===== src/rtl/systolic_feeder.sv =====
// Feeds a weight tile and diagonally skewed feature vectors into the systolic array,
// then flushes zeros through the skew so the array drains before done is pulsed.
module systolic_feeder #(
    parameter int width = 8,
    parameter int row   = 3,
    parameter int col   = 3,
    parameter int cnt_w = 16
) (
    input  logic                   clk_in,
    input  logic                   rst_in,
    input  logic                   start_in,
    input  logic [cnt_w-1:0]       num_vec_in,
    input  logic                   w_valid_in,
    output logic                   w_ready_out,
    input  logic [width*col-1:0]   w_data_in,
    input  logic                   f_valid_in,
    output logic                   f_ready_out,
    input  logic [width*row-1:0]   f_data_in,
    output logic                   ctrl_out,
    output logic [width*col-1:0]   weight_out,
    output logic [width*row-1:0]   feature_out,
    output logic                   busy_out,
    output logic                   done_out
);
    typedef enum logic [1:0] {IDLE, LOAD_W, STREAM, FLUSH} state_t;

    localparam int bw = $clog2(row + 1);
    localparam int fw = $clog2(row + col);

    state_t           state, state_nx;
    logic [cnt_w-1:0] vec_cnt, vec_cnt_nx;
    logic [bw-1:0]    beat_cnt, beat_cnt_nx;
    logic [fw-1:0]    flush_cnt, flush_cnt_nx;
    logic             done_nx;
    logic             w_fire, f_fire;

    // Readies are gated by reset so nothing is consumed on an aborting edge.
    assign w_ready_out = !rst_in && (state == LOAD_W);
    assign f_ready_out = !rst_in && (state == STREAM);
    assign busy_out    = (state != IDLE);
    assign w_fire      = w_valid_in && w_ready_out;
    assign f_fire      = f_valid_in && f_ready_out;

    always_comb begin
        state_nx     = state;
        vec_cnt_nx   = vec_cnt;
        beat_cnt_nx  = beat_cnt;
        flush_cnt_nx = flush_cnt;
        done_nx      = 1'b0;
        unique case (state)
            IDLE: begin
                if (start_in) begin
                    if (num_vec_in != '0) begin
                        vec_cnt_nx  = num_vec_in;
                        beat_cnt_nx = '0;
                        state_nx    = LOAD_W;
                    end else begin
                        done_nx = 1'b1;
                    end
                end
            end
            LOAD_W: begin
                if (w_fire) begin
                    if (beat_cnt == bw'(row - 1)) begin
                        beat_cnt_nx = '0;
                        state_nx    = STREAM;
                    end else begin
                        beat_cnt_nx = beat_cnt + 1'b1;
                    end
                end
            end
            STREAM: begin
                if (f_fire) begin
                    if (vec_cnt != '0)
                        vec_cnt_nx = vec_cnt - 1'b1;
                    if (vec_cnt <= cnt_w'(1)) begin
                        flush_cnt_nx = '0;
                        state_nx     = FLUSH;
                    end
                end
            end
            FLUSH: begin
                if (flush_cnt == fw'(row + col - 2)) begin
                    flush_cnt_nx = '0;
                    done_nx      = 1'b1;
                    state_nx     = IDLE;
                end else begin
                    flush_cnt_nx = flush_cnt + 1'b1;
                end
            end
            default: state_nx = IDLE;
        endcase
    end

    always_ff @(posedge clk_in) begin
        if (rst_in) begin
            state      <= IDLE;
            vec_cnt    <= '0;
            beat_cnt   <= '0;
            flush_cnt  <= '0;
            ctrl_out   <= 1'b0;
            weight_out <= '0;
            done_out   <= 1'b0;
        end else begin
            state      <= state_nx;
            vec_cnt    <= vec_cnt_nx;
            beat_cnt   <= beat_cnt_nx;
            flush_cnt  <= flush_cnt_nx;
            ctrl_out   <= w_fire;
            weight_out <= w_fire ? w_data_in : '0;
            done_out   <= done_nx;
        end
    end

    // Lane i is i+1 stages deep; idle cycles shift in zero bubbles.
    for (genvar i = 0; i < row; i++) begin : g_lane
        logic [width-1:0] sr [0:i];

        always_ff @(posedge clk_in) begin
            if (rst_in) begin
                for (int k = 0; k <= i; k++)
                    sr[k] <= '0;
            end else begin
                sr[0] <= f_fire ? f_data_in[i*width +: width] : '0;
                for (int k = 1; k <= i; k++)
                    sr[k] <= sr[k-1];
            end
        end

        assign feature_out[i*width +: width] = sr[i];
    end
endmodule


===== config.mk =====
export PLATFORM = ihp-sg13g2
export DESIGN_NAME = systolic_feeder
export DESIGN_NICKNAME = d
export VERILOG_FILES = /design/src/rtl/systolic_feeder.sv
export SDC_FILE = /design/constraint.sdc
export NUM_CORES = 1
export LEC_CHECK = 0
export ABC_AREA = 1
export BUFFER_PORTS_ARGS = -buffer_cell sg13g2_buf_4
export CAP_MARGIN = 20
export CORE_ASPECT_RATIO = 0.7
export CORE_UTILIZATION = 47
export DETAILED_ROUTE_END_ITERATION = 10
export PLACE_DENSITY = 0.83
export SLEW_MARGIN = 20
export SYNTH_ARGS = -nofsm -noshare
export SYNTH_HDL_FRONTEND = slang
export SYNTH_SLANG_ARGS = --single-unit

===== constraint.sdc =====
create_clock -name clk_in -period 1.1 [get_ports clk_in]
set_clock_uncertainty 0.05 [all_clocks]
set_input_delay 0.11 -clock clk_in [delete_from_list [all_inputs] [get_ports clk_in]]
set_output_delay 0.11 -clock clk_in [all_outputs]
set_load 0.01 [all_outputs]

Word-level counts from Yosys, hierarchy flattened
Memories as Yosys holds them, arrays and structs flattened.
Index checks and enable logic that the tools add are counted.

cells by class
  add/subtract/negate cells = 3
  $lt $le $gt $ge = 1
  eq/ne operators = 13
  mux-type cells = 39
  bitwise operators = 6
  reduce and logical (&&, ||, !) cells = 18

operators with widths
  cell                                                              count
  2-to-1 mux 8 bit                                                  9
  2-to-1 mux 16 bit                                                 4
  one-hot mux 16 bit (2 select lines)                               1
  nonzero test 16 bit                                               2
  2-to-1 mux 2 bit                                                  11
  less-or-equal comparator 16 x 1 -> 1 bit (second input constant)  1
  subtractor 16 x 1 -> 16 bit (second input constant)               1
  inequality test 2 bit (second input constant)                     5
  2-to-1 mux 3 bit                                                  3
  one-hot mux 2 bit (4 select lines)                                1
  nonzero test 2 bit                                                4
  OR reduction 8 bit                                                1
  2-to-1 mux 1 bit                                                  7
  AND reduction 7 bit                                               1
  equality test 2 bit (second input constant)                       3
  inequality test 2 x 1 -> 1 bit (second input constant)            3
  one-hot mux 3 bit (2 select lines)                                1
  bitwise OR 1 bit                                                  5
  AND reduction 5 bit                                               1
  logical AND 1 bit                                                 4
  one-hot mux 2 bit (2 select lines)                                1
  AND reduction 4 bit                                               1
  adder 3 x 1 -> 3 bit (second input constant)                      1
  equality test 3 bit (second input constant)                       1
  other kinds (8)                                                   8

storage, ports and cells
  register bits = 49
  memory bits (writable) = 48
  output and inout bits = 53
  word-level logic and storage cells = 90
  memories = 3

memories
  name          words  bits a word  rd ports  clocked after Yosys merged registers in  write ports  line  text
  g_lane[2].sr  3      8            3         0                                        3            117   logic [width-1:0] sr [0:i];
  g_lane[1].sr  2      8            2         0                                        2            117
  g_lane[0].sr  1      8            1         0                                        1            117

Longest topological paths before layout
Gate-level depths: netlist (run 1).

  depth after elaboration = 5
  gate-level depth with buffers = 11

Least setup slack after synthesis (run 1)
Ideal clock, no wire load.

  path type = flip-flop to flip-flop
  from = register vec_cnt[0]
  to = register vec_cnt[7]
  data arrival time = 1.054 ns
  data required time = 0.930 ns
  path slack = -0.124 ns
  stages on the path, launching flop included = 10
  path buffers = 1
  cells stage by stage = dfrbpq_1 nor2_2 nand3_1 nor2b_2 nand2_2 nor2_2 nor2_2 buf_4 a21oi_2 nor2b_2

between the ends
  cells in the longest elaborated chain, start to end = 4
  elaborated cells between the ends (all ways) = 7

RTL lines
  item                                 line  text
  start, declared                      31    logic [cnt_w-1:0] vec_cnt, vec_cnt_nx;
  start signal, assigned               106   vec_cnt <= vec_cnt_nx;
  subtractor 16 x 1 -> 16 bit          75    vec_cnt_nx = vec_cnt - 1'b1;
  2-to-1 mux 16 bit                    74    if (vec_cnt != '0)
  2-to-1 mux 16 bit                    73    if (f_fire) begin
  one-hot mux 16 bit (2 select lines)  50    unique case (state)

Parallel ways exist; a longest one is shown, timed or not. The select of a mux whose other input is x is not followed.
A chain may end at the register's enable or synchronous reset.

Worst setup path in the final report (run 1)
  from = register state[0]
  to = register state[1]

between the ends
  cells in the longest elaborated chain, start to end = 5
  elaborated cells between the ends (all ways) = 17

RTL lines
  item                                                                 line        text
  start, declared                                                      30          state_t state, state_nx;
  start signal, assigned                                               105         state <= state_nx;
  equality test 2 bit or equality test 2 x 1 -> 1 bit (tied branches)  39, 50, 38
  logical AND 1 bit (on tied branches)                                 39, 38
  logical AND 1 bit (on tied branches)                                 42, 41
  inequality test 2 bit (no line)                                      n/a
  AND reduction 7 bit (no line)                                        n/a

Parallel ways exist; a longest one is shown, timed or not.

==> results of run 1 <==
## critical path, stage by stage, from the launching register on
cell and delay, ns:
dfrbpq_2 0.20, inv_4 0.03, buf_8 0.07, nor2_2 0.08
nand3_1 0.16, a21oi_2 0.12, nand2_1 0.08, nor2_2 0.10
nand2_2 0.11, nand2_2 0.05, nand2_2 0.05, nor2_2 0.04
## synthesized netlist by cell type
cell      instances
a22oi_1           1
nor3_1            6
buf_2             4
nand3b_1          1
nor2_2            5
xnor2_1           5
nand2b_1          7
nand3_1          11
nand2_2           1
buf_1            27
dfrbpq_1         97
a21oi_2           2
tiehi             1
inv_1            17
inv_2             1
o21ai_1          13
nor2b_2           2
and2_1            1
nor2_1           40
buf_4             2
nand2_1          69
a21oi_1          30
nor2b_1          80
nand4_1           2
## power by group
part	internal (W)	switching, W
clock network	0.00222	0.00108
logic	0.00168	0.00177
registers	0.00531	0.000124
## cells in the final DEF, fill, tap and decap left out, drive strengths merged
master,instances
a21oi,32
a22oi,1
and2,1
buf,231
dfrbpq,97
dlygate4sd3,51
inv,33
nand2,70
nand2b,7
nand3,11
nand3b,1
nand4,2
nor2,45
nor2b,82
nor3,6
o21ai,13
tiehi,97
xnor2,5
## cell families after synthesis
| group | synth area share |
|---|---|
| simple gates | 0.249 |
| flops | 0.634 |
| buf+inv | 0.0482 |
| compound gates | 0.0574 |
| xor+xnor | 0.00969 |
| other cells | 0.000969 |
## sequential cells by signal, indices dropped and copies added, names as in the netlist
signal      count
beat_cnt        2
vec_cnt        16
ctrl_out        1
done_out        1
weight_out     24
flush_cnt       3
g_lane.sr      48
state           2
## stage by stage
step           total power (W)  setup WS [ns]  utilization
2_1_floorplan          0.00701         -0.113            -
3_3_place_gp           0.00797         -0.109        0.674
3_5_place_dp           0.00807         -0.154        0.674
4_1_cts                 0.0119         -0.124        0.799
5_1_grt                 0.0127         -0.245        0.812
6_report                0.0122         -0.167        0.812
## worst paths after layout
path,start,end,depth (start not counted),slack (ns)
worst max register to register,state[0],state[1],11,-0.17
worst max-delay path,state[0],state[1],11,-0.17
worst min-delay path,num_vec_in[6],vec_cnt[6],4,0.04
worst min register to register,g_lane[1].sr[0][4],g_lane[1].sr[0][12],1,0.21
## metal layers
| metal | wire length (um) | global-route usage | vias up | part of all wire |
|---|---|---|---|---|
| Metal2 | 10100 | 0.243 | 1609 | 0.56 |
| Metal1 | - | - | 2019 | - |
| Metal4 | 601 | 0 | 2 | 0.034 |
| Metal5 | 4 | 0 | - | 0.00022 |
| Metal3 | 7280 | 0.138 | 85 | 0.41 |
## area by class of cell
cell class	instances	area share
Clock buffer	17	0.0602
Clock inverter	15	0.00656
Inverter	18	0.00948
Multi-Input combinational cell	276	0.208
Sequential cell	97	0.383
Tie cell	97	0.0566
Timing Repair Buffer	265	0.277
## timing repair
item	4_1_cts	5_1_grt
gates cloned	0	0
setup endpoints to repair	41	47
endpoints found under the hold margin	51	0
setup buffers	11	5
gates resized for setup	39	36
pin swaps	14	13
hold buffers	51	0
==> impl_metrics.json, run 1 <==
{
  "outcome": "finished, violations left",
  "violations": "max-fanout violations, negative setup slack",
  "synthCells": 425,
  "hold-worst-slack_ns": 0.0371,
  "dr.pass1.iters": 4,
  "cts_sinks": 97,
  "startpoint_type": "register",
  "finalMaxSlewViolations": 0,
  "die_h_um": 141,
  "place_inst": 689,
  "grtUsageTotal": 0.0924,
  "num_rows": 27,
  "grt_pass1_wl_um": 26900,
  "cts_tree": "built",
  "synth.distinct_cells": 24,
  "synth_warnings": 2,
  "grt_antenna_before_repair": 0,
  "io_buffers": 121,
  "htreeDepth": 4,
  "hpwlAfterDp_um": 12900,
  "synth_top_area_frac": 0.634,
  "cts_buffer_depth": 2,
  "fin_crit_ns": 1.27,
  "gp_congestion": 0.499,
  "synth_top_cells_by_area": "dfrbpq_1 63%, nor2b_1 9.7%, nand2_1 6.7%",
  "yosysSeqAreaShare": 0.634,
  "min_period_over_period": 1.15,
  "synth_seq_cells": 97,
  "cp.arrival_ns": 1.39,
  "fillCellCount": 534,
  "power_density_nw_per_um2": 978,
  "final_hold_viol_count": 0,
  "fin_cells": 785,
  "cap_violations": 0,
  "die_w_um": 186,
  "cp_max_fo": 3,
  "tightestPinTransition_ns": 0.247,
  "antenna_violating_nets_post_route": 0,
  "ir_drop_mv": 13.6,
  "postPlaceCellArea_um2": 10300,
  "nNetsFinal": 841,
  "max_freq_ghz": 0.789,
  "yosys.area.top_type": "dfrbpq_1",
  "via_per_inst": 4.73,
  "diodes": 0,
  "grt_max_degree": 17,
  "ff_latch_area_um2": 4760,
  "drv_fanout": 1,
  "clk_pin_slew_worst_paths_ns": 0.03,
  "cp-end-kind": "register",
  "path_class": "reg -> reg",
  "wl_um": 17900,
  "drive_gt1_frac": 0.290,
  "n_tap_cell": 0,
  "die_area_um2": 26100,
  "syn2layout_area_growth_pct": 66.1,
  "multi_input_area_um2": 2590,
  "rsz0062_at_grt": "yes",
  "cts_buffers": 17,
  "grt_pass1_vias": 3868,
  "slew_headroom": 0.901,
  "io_pins": 122,
  "setup_ws_ns": -0.167,
  "fin_setup_tns_ns": -2.96,
  "power.leakage_nw": 310,
  "fin_area_um2": 12400,
  "holdCritPathClass": "in -> reg",
  "setup_viol": 24,
  "initial_core_util": 0.489,
  "avgSynthCellArea_um2": 17.6,
  "core_area_um2": 15300,
  "worstSkewPairLatency_ns": 0.29,
  "wl_per_cell_um": 22.9,
  "drtIter0Drc": 167,
  "grt-ovfl-total": 0,
  "post_synth_instance_area_um2": 7490,
  "remaining_drc_errors": 0,
  "cp_data_required_time_ns": 1.23,
  "cts-root-buf": "buf_8",
  "vias": 3715
}
No activity file was read; power rests on OpenSTA's default activity.
==> inputs of run 2 (changes only) <==
- CORE_MARGIN: not set -> 20
==> run 2 against run 1 <==
  * Total power rose by 3.3%
  * Routed wire length rose by 12%
  * Largest cell class unchanged
  * Clock power rose by 1%
  * Non-clock buffer count up 13
  * Sequential share of layout area down 0.82 points
  * Utilization rose by 1.5 points
  * Global-route usage grew 0.071 points
  * The run still ends with max-fanout violations, negative setup slack unresolved
==> impl_metrics.json, run 2 (synthesis results as in run 1) <==
{
  "outcome": "finished, violations left",
  "violations": "max-fanout violations, negative setup slack",
  "cp_max_fo": 8,
  "num_rows": 27,
  "pwr-share-seq": 0.433,
  "final_common_cell": "buf_4",
  "cts-root-buf": "buf_8",
  "drtIter0Drc": 240,
  "power_frac_clock": 0.266,
  "p_sw_frac": 0.256,
  "wl_per_cell_um": 25.2,
  "rr_worst_depth": 9,
  "n_tap_cell": 0,
  "cp_data_required_time_ns": 1.22,
  "antenna_violating_nets_post_route": 0,
  "crit_chain": "nor2_2 -> buf_1 -> nor2b_1 -> nand3_1 -> nand2_1 -> nor2_2 -> buf_8 -> o21ai_1 -> a21oi_1",
  "ir_drop_mv": 23.8,
  "clk_pin_slew_worst_paths_ns": 0.03,
  "largest_reg_flops": 48,
  "r2r-end": "vec_cnt[4]",
  "finalMaxSlewViolations": 0,
  "via_per_inst": 4.97,
  "drive_gt1_frac": 0.305,
  "wl_metal4_um": 936,
  "max_freq_ghz": 0.757,
  "fillCellCount": 505,
  "regMostFlops": "g_lane.sr",
  "cp-end-kind": "register",
  "min_from": "num_vec_in[6]",
  "wl_um": 20100,
  "total_power_w": 0.0126,
  "cts_buffer_depth": 2,
  "setup_viol": 26,
  "tightestPinTransition_ns": 0.229,
  "remaining_drc_errors": 0,
  "initial_core_util": 0.487,
  "max_stage_delay_ns": 0.21,
  "power_density_nw_per_um2": 989,
  "io_buffers": 121,
  "hold_depth": 4,
  "nNetsFinal": 854,
  "wl_metal2_um": 11800,
  "die_area_um2": 27800,
  "io_pins": 122,
  "grt_max_degree": 17,
  "rsz0062_at_grt": "yes",
  "core_area_um2": 15400,
  "cp.arrival_ns": 1.44,
  "wl_metal3_um": 7370,
  "crit_top_cell": "nor2_2",
  "fin_setup_tns_ns": -3.68,
  "ff2ff_setup_slack_ns": -0.22,
  "startpoint_type": "register",
  "crit_slowest_cell": "dfrbpq_2",
  "slew_headroom": 0.909,
  "p_switching_w": 0.00322,
  "path_class": "reg -> reg",
  "grt_antenna_before_repair": 0,
  "diodes": 0,
  "drv_fanout": 1,
  "final_hold_viol_count": 0,
  "reg.largest.list": "g_lane.sr (48), weight_out (24), vec_cnt (16)",
  "htreeDepth": 4,
  "grt_pass1_vias": 4034,
  "mostFrequentLayoutCells": "124 x buf_4, 97 x tiehi, 92 x dfrbpq_1, 79 x buf_1, 68 x nor2b_1",
  "p_comb_frac": 0.302,
  "dr.pass1.iters": 4,
  "cts_buffers": 17,
  "hold-worst-slack_ns": 0.0471,
  "worstSkewPairLatency_ns": 0.29,
  "power.leakage_nw": 304,
  "die_w_um": 191,
  "reg2reg_from": "state[0]",
  "holdCritPathClass": "in -> reg",
  "setup_ws_ns": -0.222,
  "cts_sinks": 97,
  "grt-ovfl-total": 0,
  "min_to": "vec_cnt[6]",
  "die_h_um": 146,
  "min_period_over_period": 1.20,
  "internal_power_w": 0.00937,
  "cts_tree": "built",
  "vias": 3965,
  "hpwlAfterDp_um": 12800,
  "grt_pass1_wl_um": 28800,
  "fin_crit_ns": 1.32,
  "gp_congestion": 0.563,
  "grtUsageTotal": 0.0931,
  "syn2layout_area_growth_pct": 69.8,
  "cap_violations": 0
}
-- run 2: worst max-delay path by stage --
stage | from | cells past startpoint | end | slack (ns)
after CTS | vec_cnt[2] | 11 | vec_cnt[10] | -0.12
final | state[0] | 9 | vec_cnt[4] | -0.22
after detailed placement | vec_cnt[2] | 10 | vec_cnt[13] | -0.16
after global placement | state[1] | 8 | vec_cnt[14] | -0.12
after global routing | vec_cnt[2] | 10 | vec_cnt[4] | -0.29
after floorplan | vec_cnt[1] | 9 | vec_cnt[7] | -0.11
-- run 2: power groups by stage --
stage	sequential (W)	clock, W	combinational, W
CTS	0.00543	0.00334	0.00315
global placement	0.00545	0	0.00265
detailed placement	0.00546	0	0.00277
floorplan	0.00548	0	0.00153
global route	0.00547	0.00350	0.00410
finish	0.00545	0.00334	0.00379
-- run 2: repair_timing --
item	4_1_cts	5_1_grt
resized for setup	28	67
pin swaps	11	21
hold buffers	52	0
setup endpoints to repair	43	66
setup buffers	13	5
endpoints found under the hold margin	52	0
-- run 2: metrics by stage --
stage / cells / utilization / worst slack [ns] / area (um^2)
6_report: 798 / 0.827 / -0.222 / 12700
5_1_grt: 798 / 0.827 / -0.286 / 12700
4_1_cts: 795 / 0.802 / -0.122 / 12300
3_5_place_dp: 699 / 0.679 / -0.161 / 10400
3_3_place_gp: 699 / 0.679 / -0.121 / 10400
2_1_floorplan: 521 / - / -0.113 / 8230
-- run 2: critical path, delay by kind of cell (launching register included) --
kind                   cells  cell delay (ns)
AOI/OAI and AO/OA          2             0.22
buffers and inverters      2             0.20
DFF                        1             0.21
and+or+nand+nor            5             0.52
-- run 2: routing by layer --
metal,share of wire,vias up,track usage
Metal4,0.046,2,0.00354
Metal1,-,2037,-
Metal5,0,-,0
Metal2,0.59,1800,0.265
Metal3,0.37,126,0.121
-- run 2: layout make-up --
| type | count | area [um^2] | share of cell area |
|---|---|---|---|
| Timing Repair Buffer | 278 | 3700 | 0.291 |
| Clock inverter | 15 | 81.6 | 0.00642 |
| Clock buffer | 17 | 749 | 0.0589 |
| Multi-Input combinational cell | 276 | 2610 | 0.205 |
| Tie cell | 97 | 704 | 0.0553 |
| Inverter | 18 | 116 | 0.00913 |
| Sequential cell | 97 | 4760 | 0.374 |
==> inputs of run 3 (changes only) <==
- CTS_CLUSTER_SIZE: not set -> 4
- MAX_ROUTING_LAYER: not set -> Metal4
- SETUP_SLACK_MARGIN: not set -> 0.1
==> run 3 against run 2 <==
  * The flow still finishes with violations (max-fanout violations, negative setup slack)
  * Register-to-register slack improved by 0.06 ns
  * Sequential power barely moved
  * Critical path depth did not move
  * Via count fell by 6.5%
  * Die area did not move
  * Combinational power is essentially flat
  * Routed wire length shrank 8.3%
  * Worst setup slack better by 0.059 ns
  * Critical path type unchanged
==> impl_metrics.json, run 3 (synthesis results as in run 1) <==
{
  "antenna_violating_nets_post_route": 0,
  "cp.depth": 9,
  "crit_slowest_cell": "dfrbpq_2",
  "htreeDepth": 4,
  "slew_headroom": 0.897,
  "clk_pin_slew_worst_paths_ns": 0.03,
  "cts_buffer_depth": 2,
  "drive_gt1_frac": 0.348,
  "cp_data_required_time_ns": 1.23,
  "cap_violations": 0,
  "rr_worst_depth": 9,
  "path_class": "reg -> reg",
  "initial_core_util": 0.487,
  "wl_metal4_um": 236,
  "n_tap_cell": 0,
  "wl_metal2_um": 10700,
  "min_period_over_period": 1.15,
  "cts_buffers": 17,
  "place_inst": 691,
  "power_density_nw_per_um2": 975,
  "core_area_um2": 15400,
  "grt_pass1_wl_um": 27800,
  "crit_top_cell": "nor2_2",
  "max_stage_delay_ns": 0.18,
  "dr.pass1.iters": 4,
  "reg.largest.list": "g_lane.sr (48), weight_out (24), vec_cnt (16)",
  "worstSkewPairLatency_ns": 0.30,
  "syn2layout_area_growth_pct": 71.6,
  "cts_tree": "built",
  "ff2ff_setup_slack_ns": -0.16,
  "cp.arrival_ns": 1.39,
  "ir_drop_mv": 23.7,
  "hold-worst-slack_ns": 0.0143,
  "crit_buf_inv": 1,
  "cts_sinks": 97,
  "die_area_um2": 27800,
  "mostFrequentLayoutCells": "120 x buf_4, 97 x tiehi, 90 x dfrbpq_1, 66 x buf_1, 51 x dlygate4sd3_1",
  "vias": 3709,
  "setup_viol": 37,
  "max_freq_ghz": 0.792,
  "io_pins": 122,
  "die_w_um": 191,
  "rsz0062_at_grt": "yes",
  "via_per_inst": 4.69,
  "fin_cells": 790,
  "grtUsageTotal": 0.123,
  "tightestPinTransition_ns": 0.259,
  "drtIter0Drc": 209,
  "cp-end-kind": "register",
  "diodes": 0,
  "grt_max_degree": 17,
  "num_rows": 27,
  "total_power_w": 0.0125,
  "fin_crit_ns": 1.26,
  "drv_fanout": 1,
  "endpoint": "vec_cnt[3]",
  "wl_um": 18500,
  "hpwlAfterDp_um": 12800,
  "r2r-end": "vec_cnt[3]",
  "reg2reg_from": "vec_cnt[0]",
  "gp_congestion": 0.731,
  "power.leakage_nw": 300,
  "regMostFlops": "g_lane.sr",
  "die_h_um": 146,
  "holdCritPathClass": "in -> reg",
  "cp_max_fo": 8,
  "violations": "max-fanout violations, negative setup slack",
  "outcome": "finished, violations left",
  "finalMaxSlewViolations": 0,
  "wl_metal3_um": 7520,
  "grt_antenna_before_repair": 0,
  "wl_per_cell_um": 23.4,
  "remaining_drc_errors": 0,
  "nNetsFinal": 846,
  "cts-root-buf": "buf_8",
  "grt-ovfl-total": 0,
  "startpoint_type": "register",
  "largest_reg_flops": 48,
  "grt_pass1_vias": 3897,
  "startpoint": "vec_cnt[0]",
  "final_hold_viol_count": 0,
  "setup_ws_ns": -0.163,
  "cpLargestDelayFamily": "simple AND/OR/NAND/NOR gates",
  "crit_chain": "nor2_2 -> nand3_1 -> nor2b_2 -> nand2_2 -> nor2_2 -> nor2_2 -> buf_8 -> a21oi_2 -> nor2b_2",
  "fillCellCount": 511,
  "final_common_cell": "buf_4",
  "io_buffers": 121
}
==> run 3: layout make-up <==
cell class	instances	area, um^2	area share
clock buffers	17	749	0.0583
clock inverters	15	81.6	0.00635
inverters	18	107	0.00833
multi-input cells	276	2710	0.211
flip-flops and latches	97	4760	0.371
tie cells	97	704	0.0548
repair buffers	270	3740	0.291
==> run 3: how the worst min path moves through the flow <==
| stage | start | to | slack [ns] | cells past startpoint |
|---|---|---|---|---|
| after floorplan | f_data_in[0] | g_lane[0].sr[0][0] | 0.15 | 1 |
| after global placement | g_lane[2].sr[0][1] | g_lane[2].sr[0][9] | 0.20 | 1 |
| after detailed placement | g_lane[1].sr[0][2] | g_lane[1].sr[0][10] | 0.20 | 1 |
| after CTS | f_valid_in | g_lane[2].sr[0][6] | 0.001 | 4 |
| after global routing | num_vec_in[5] | vec_cnt[5] | 0.005 | 3 |
| final | num_vec_in[5] | vec_cnt[5] | 0.01 | 3 |
==> run 3: repair_timing <==
| item | in CTS | in global routing |
|---|---|---|
| resized for setup | 71 | 63 |
| setup buffers | 9 | 7 |
| pin swaps | 12 | 11 |
| setup endpoints to repair | 69 | 69 |
| hold buffers | 51 | 0 |
| hold endpoints to repair | 51 | 0 |
==> run 3: metal layers <==
layer / track usage / vias up / share of wire
Metal4: 0 / 0 / 0.013
Metal1: - / 2025 / -
Metal3: 0.129 / 59 / 0.41
Metal2: 0.237 / 1625 / 0.58
Metal5: - / - / 0
==> run 3: worst reg2reg max path: stages, from the launching register on <==
cell and delay (ns):
dfrbpq_2 0.18, nor2_2 0.07, nand3_1 0.14, nor2b_2 0.12, nand2_2 0.08, nor2_2 0.09
nor2_2 0.10, buf_8 0.11, a21oi_2 0.07, nor2b_2 0.12
==> run 3: where the power goes <==
part | internal [W] | switching (W)
registers | 0.00531 | 0.000138
logic | 0.00190 | 0.00186
clock network | 0.00222 | 0.00110
total | 0.00943 | 0.00310
==> run 3: per-stage QoR <==
step / cell area, um^2 / worst slack [ns] / TNS (ns) / utilization
after floorplan: 8240 / -0.108 / -1.34 / -
after global placement: 10400 / -0.0690 / -0.962 / 0.674
after detailed placement: 10400 / -0.123 / -2.22 / 0.674
after CTS: 12500 / -0.0959 / -1.46 / 0.811
after global routing: 12900 / -0.263 / -6.79 / 0.836
final: 12900 / -0.163 / -3.13 / 0.836
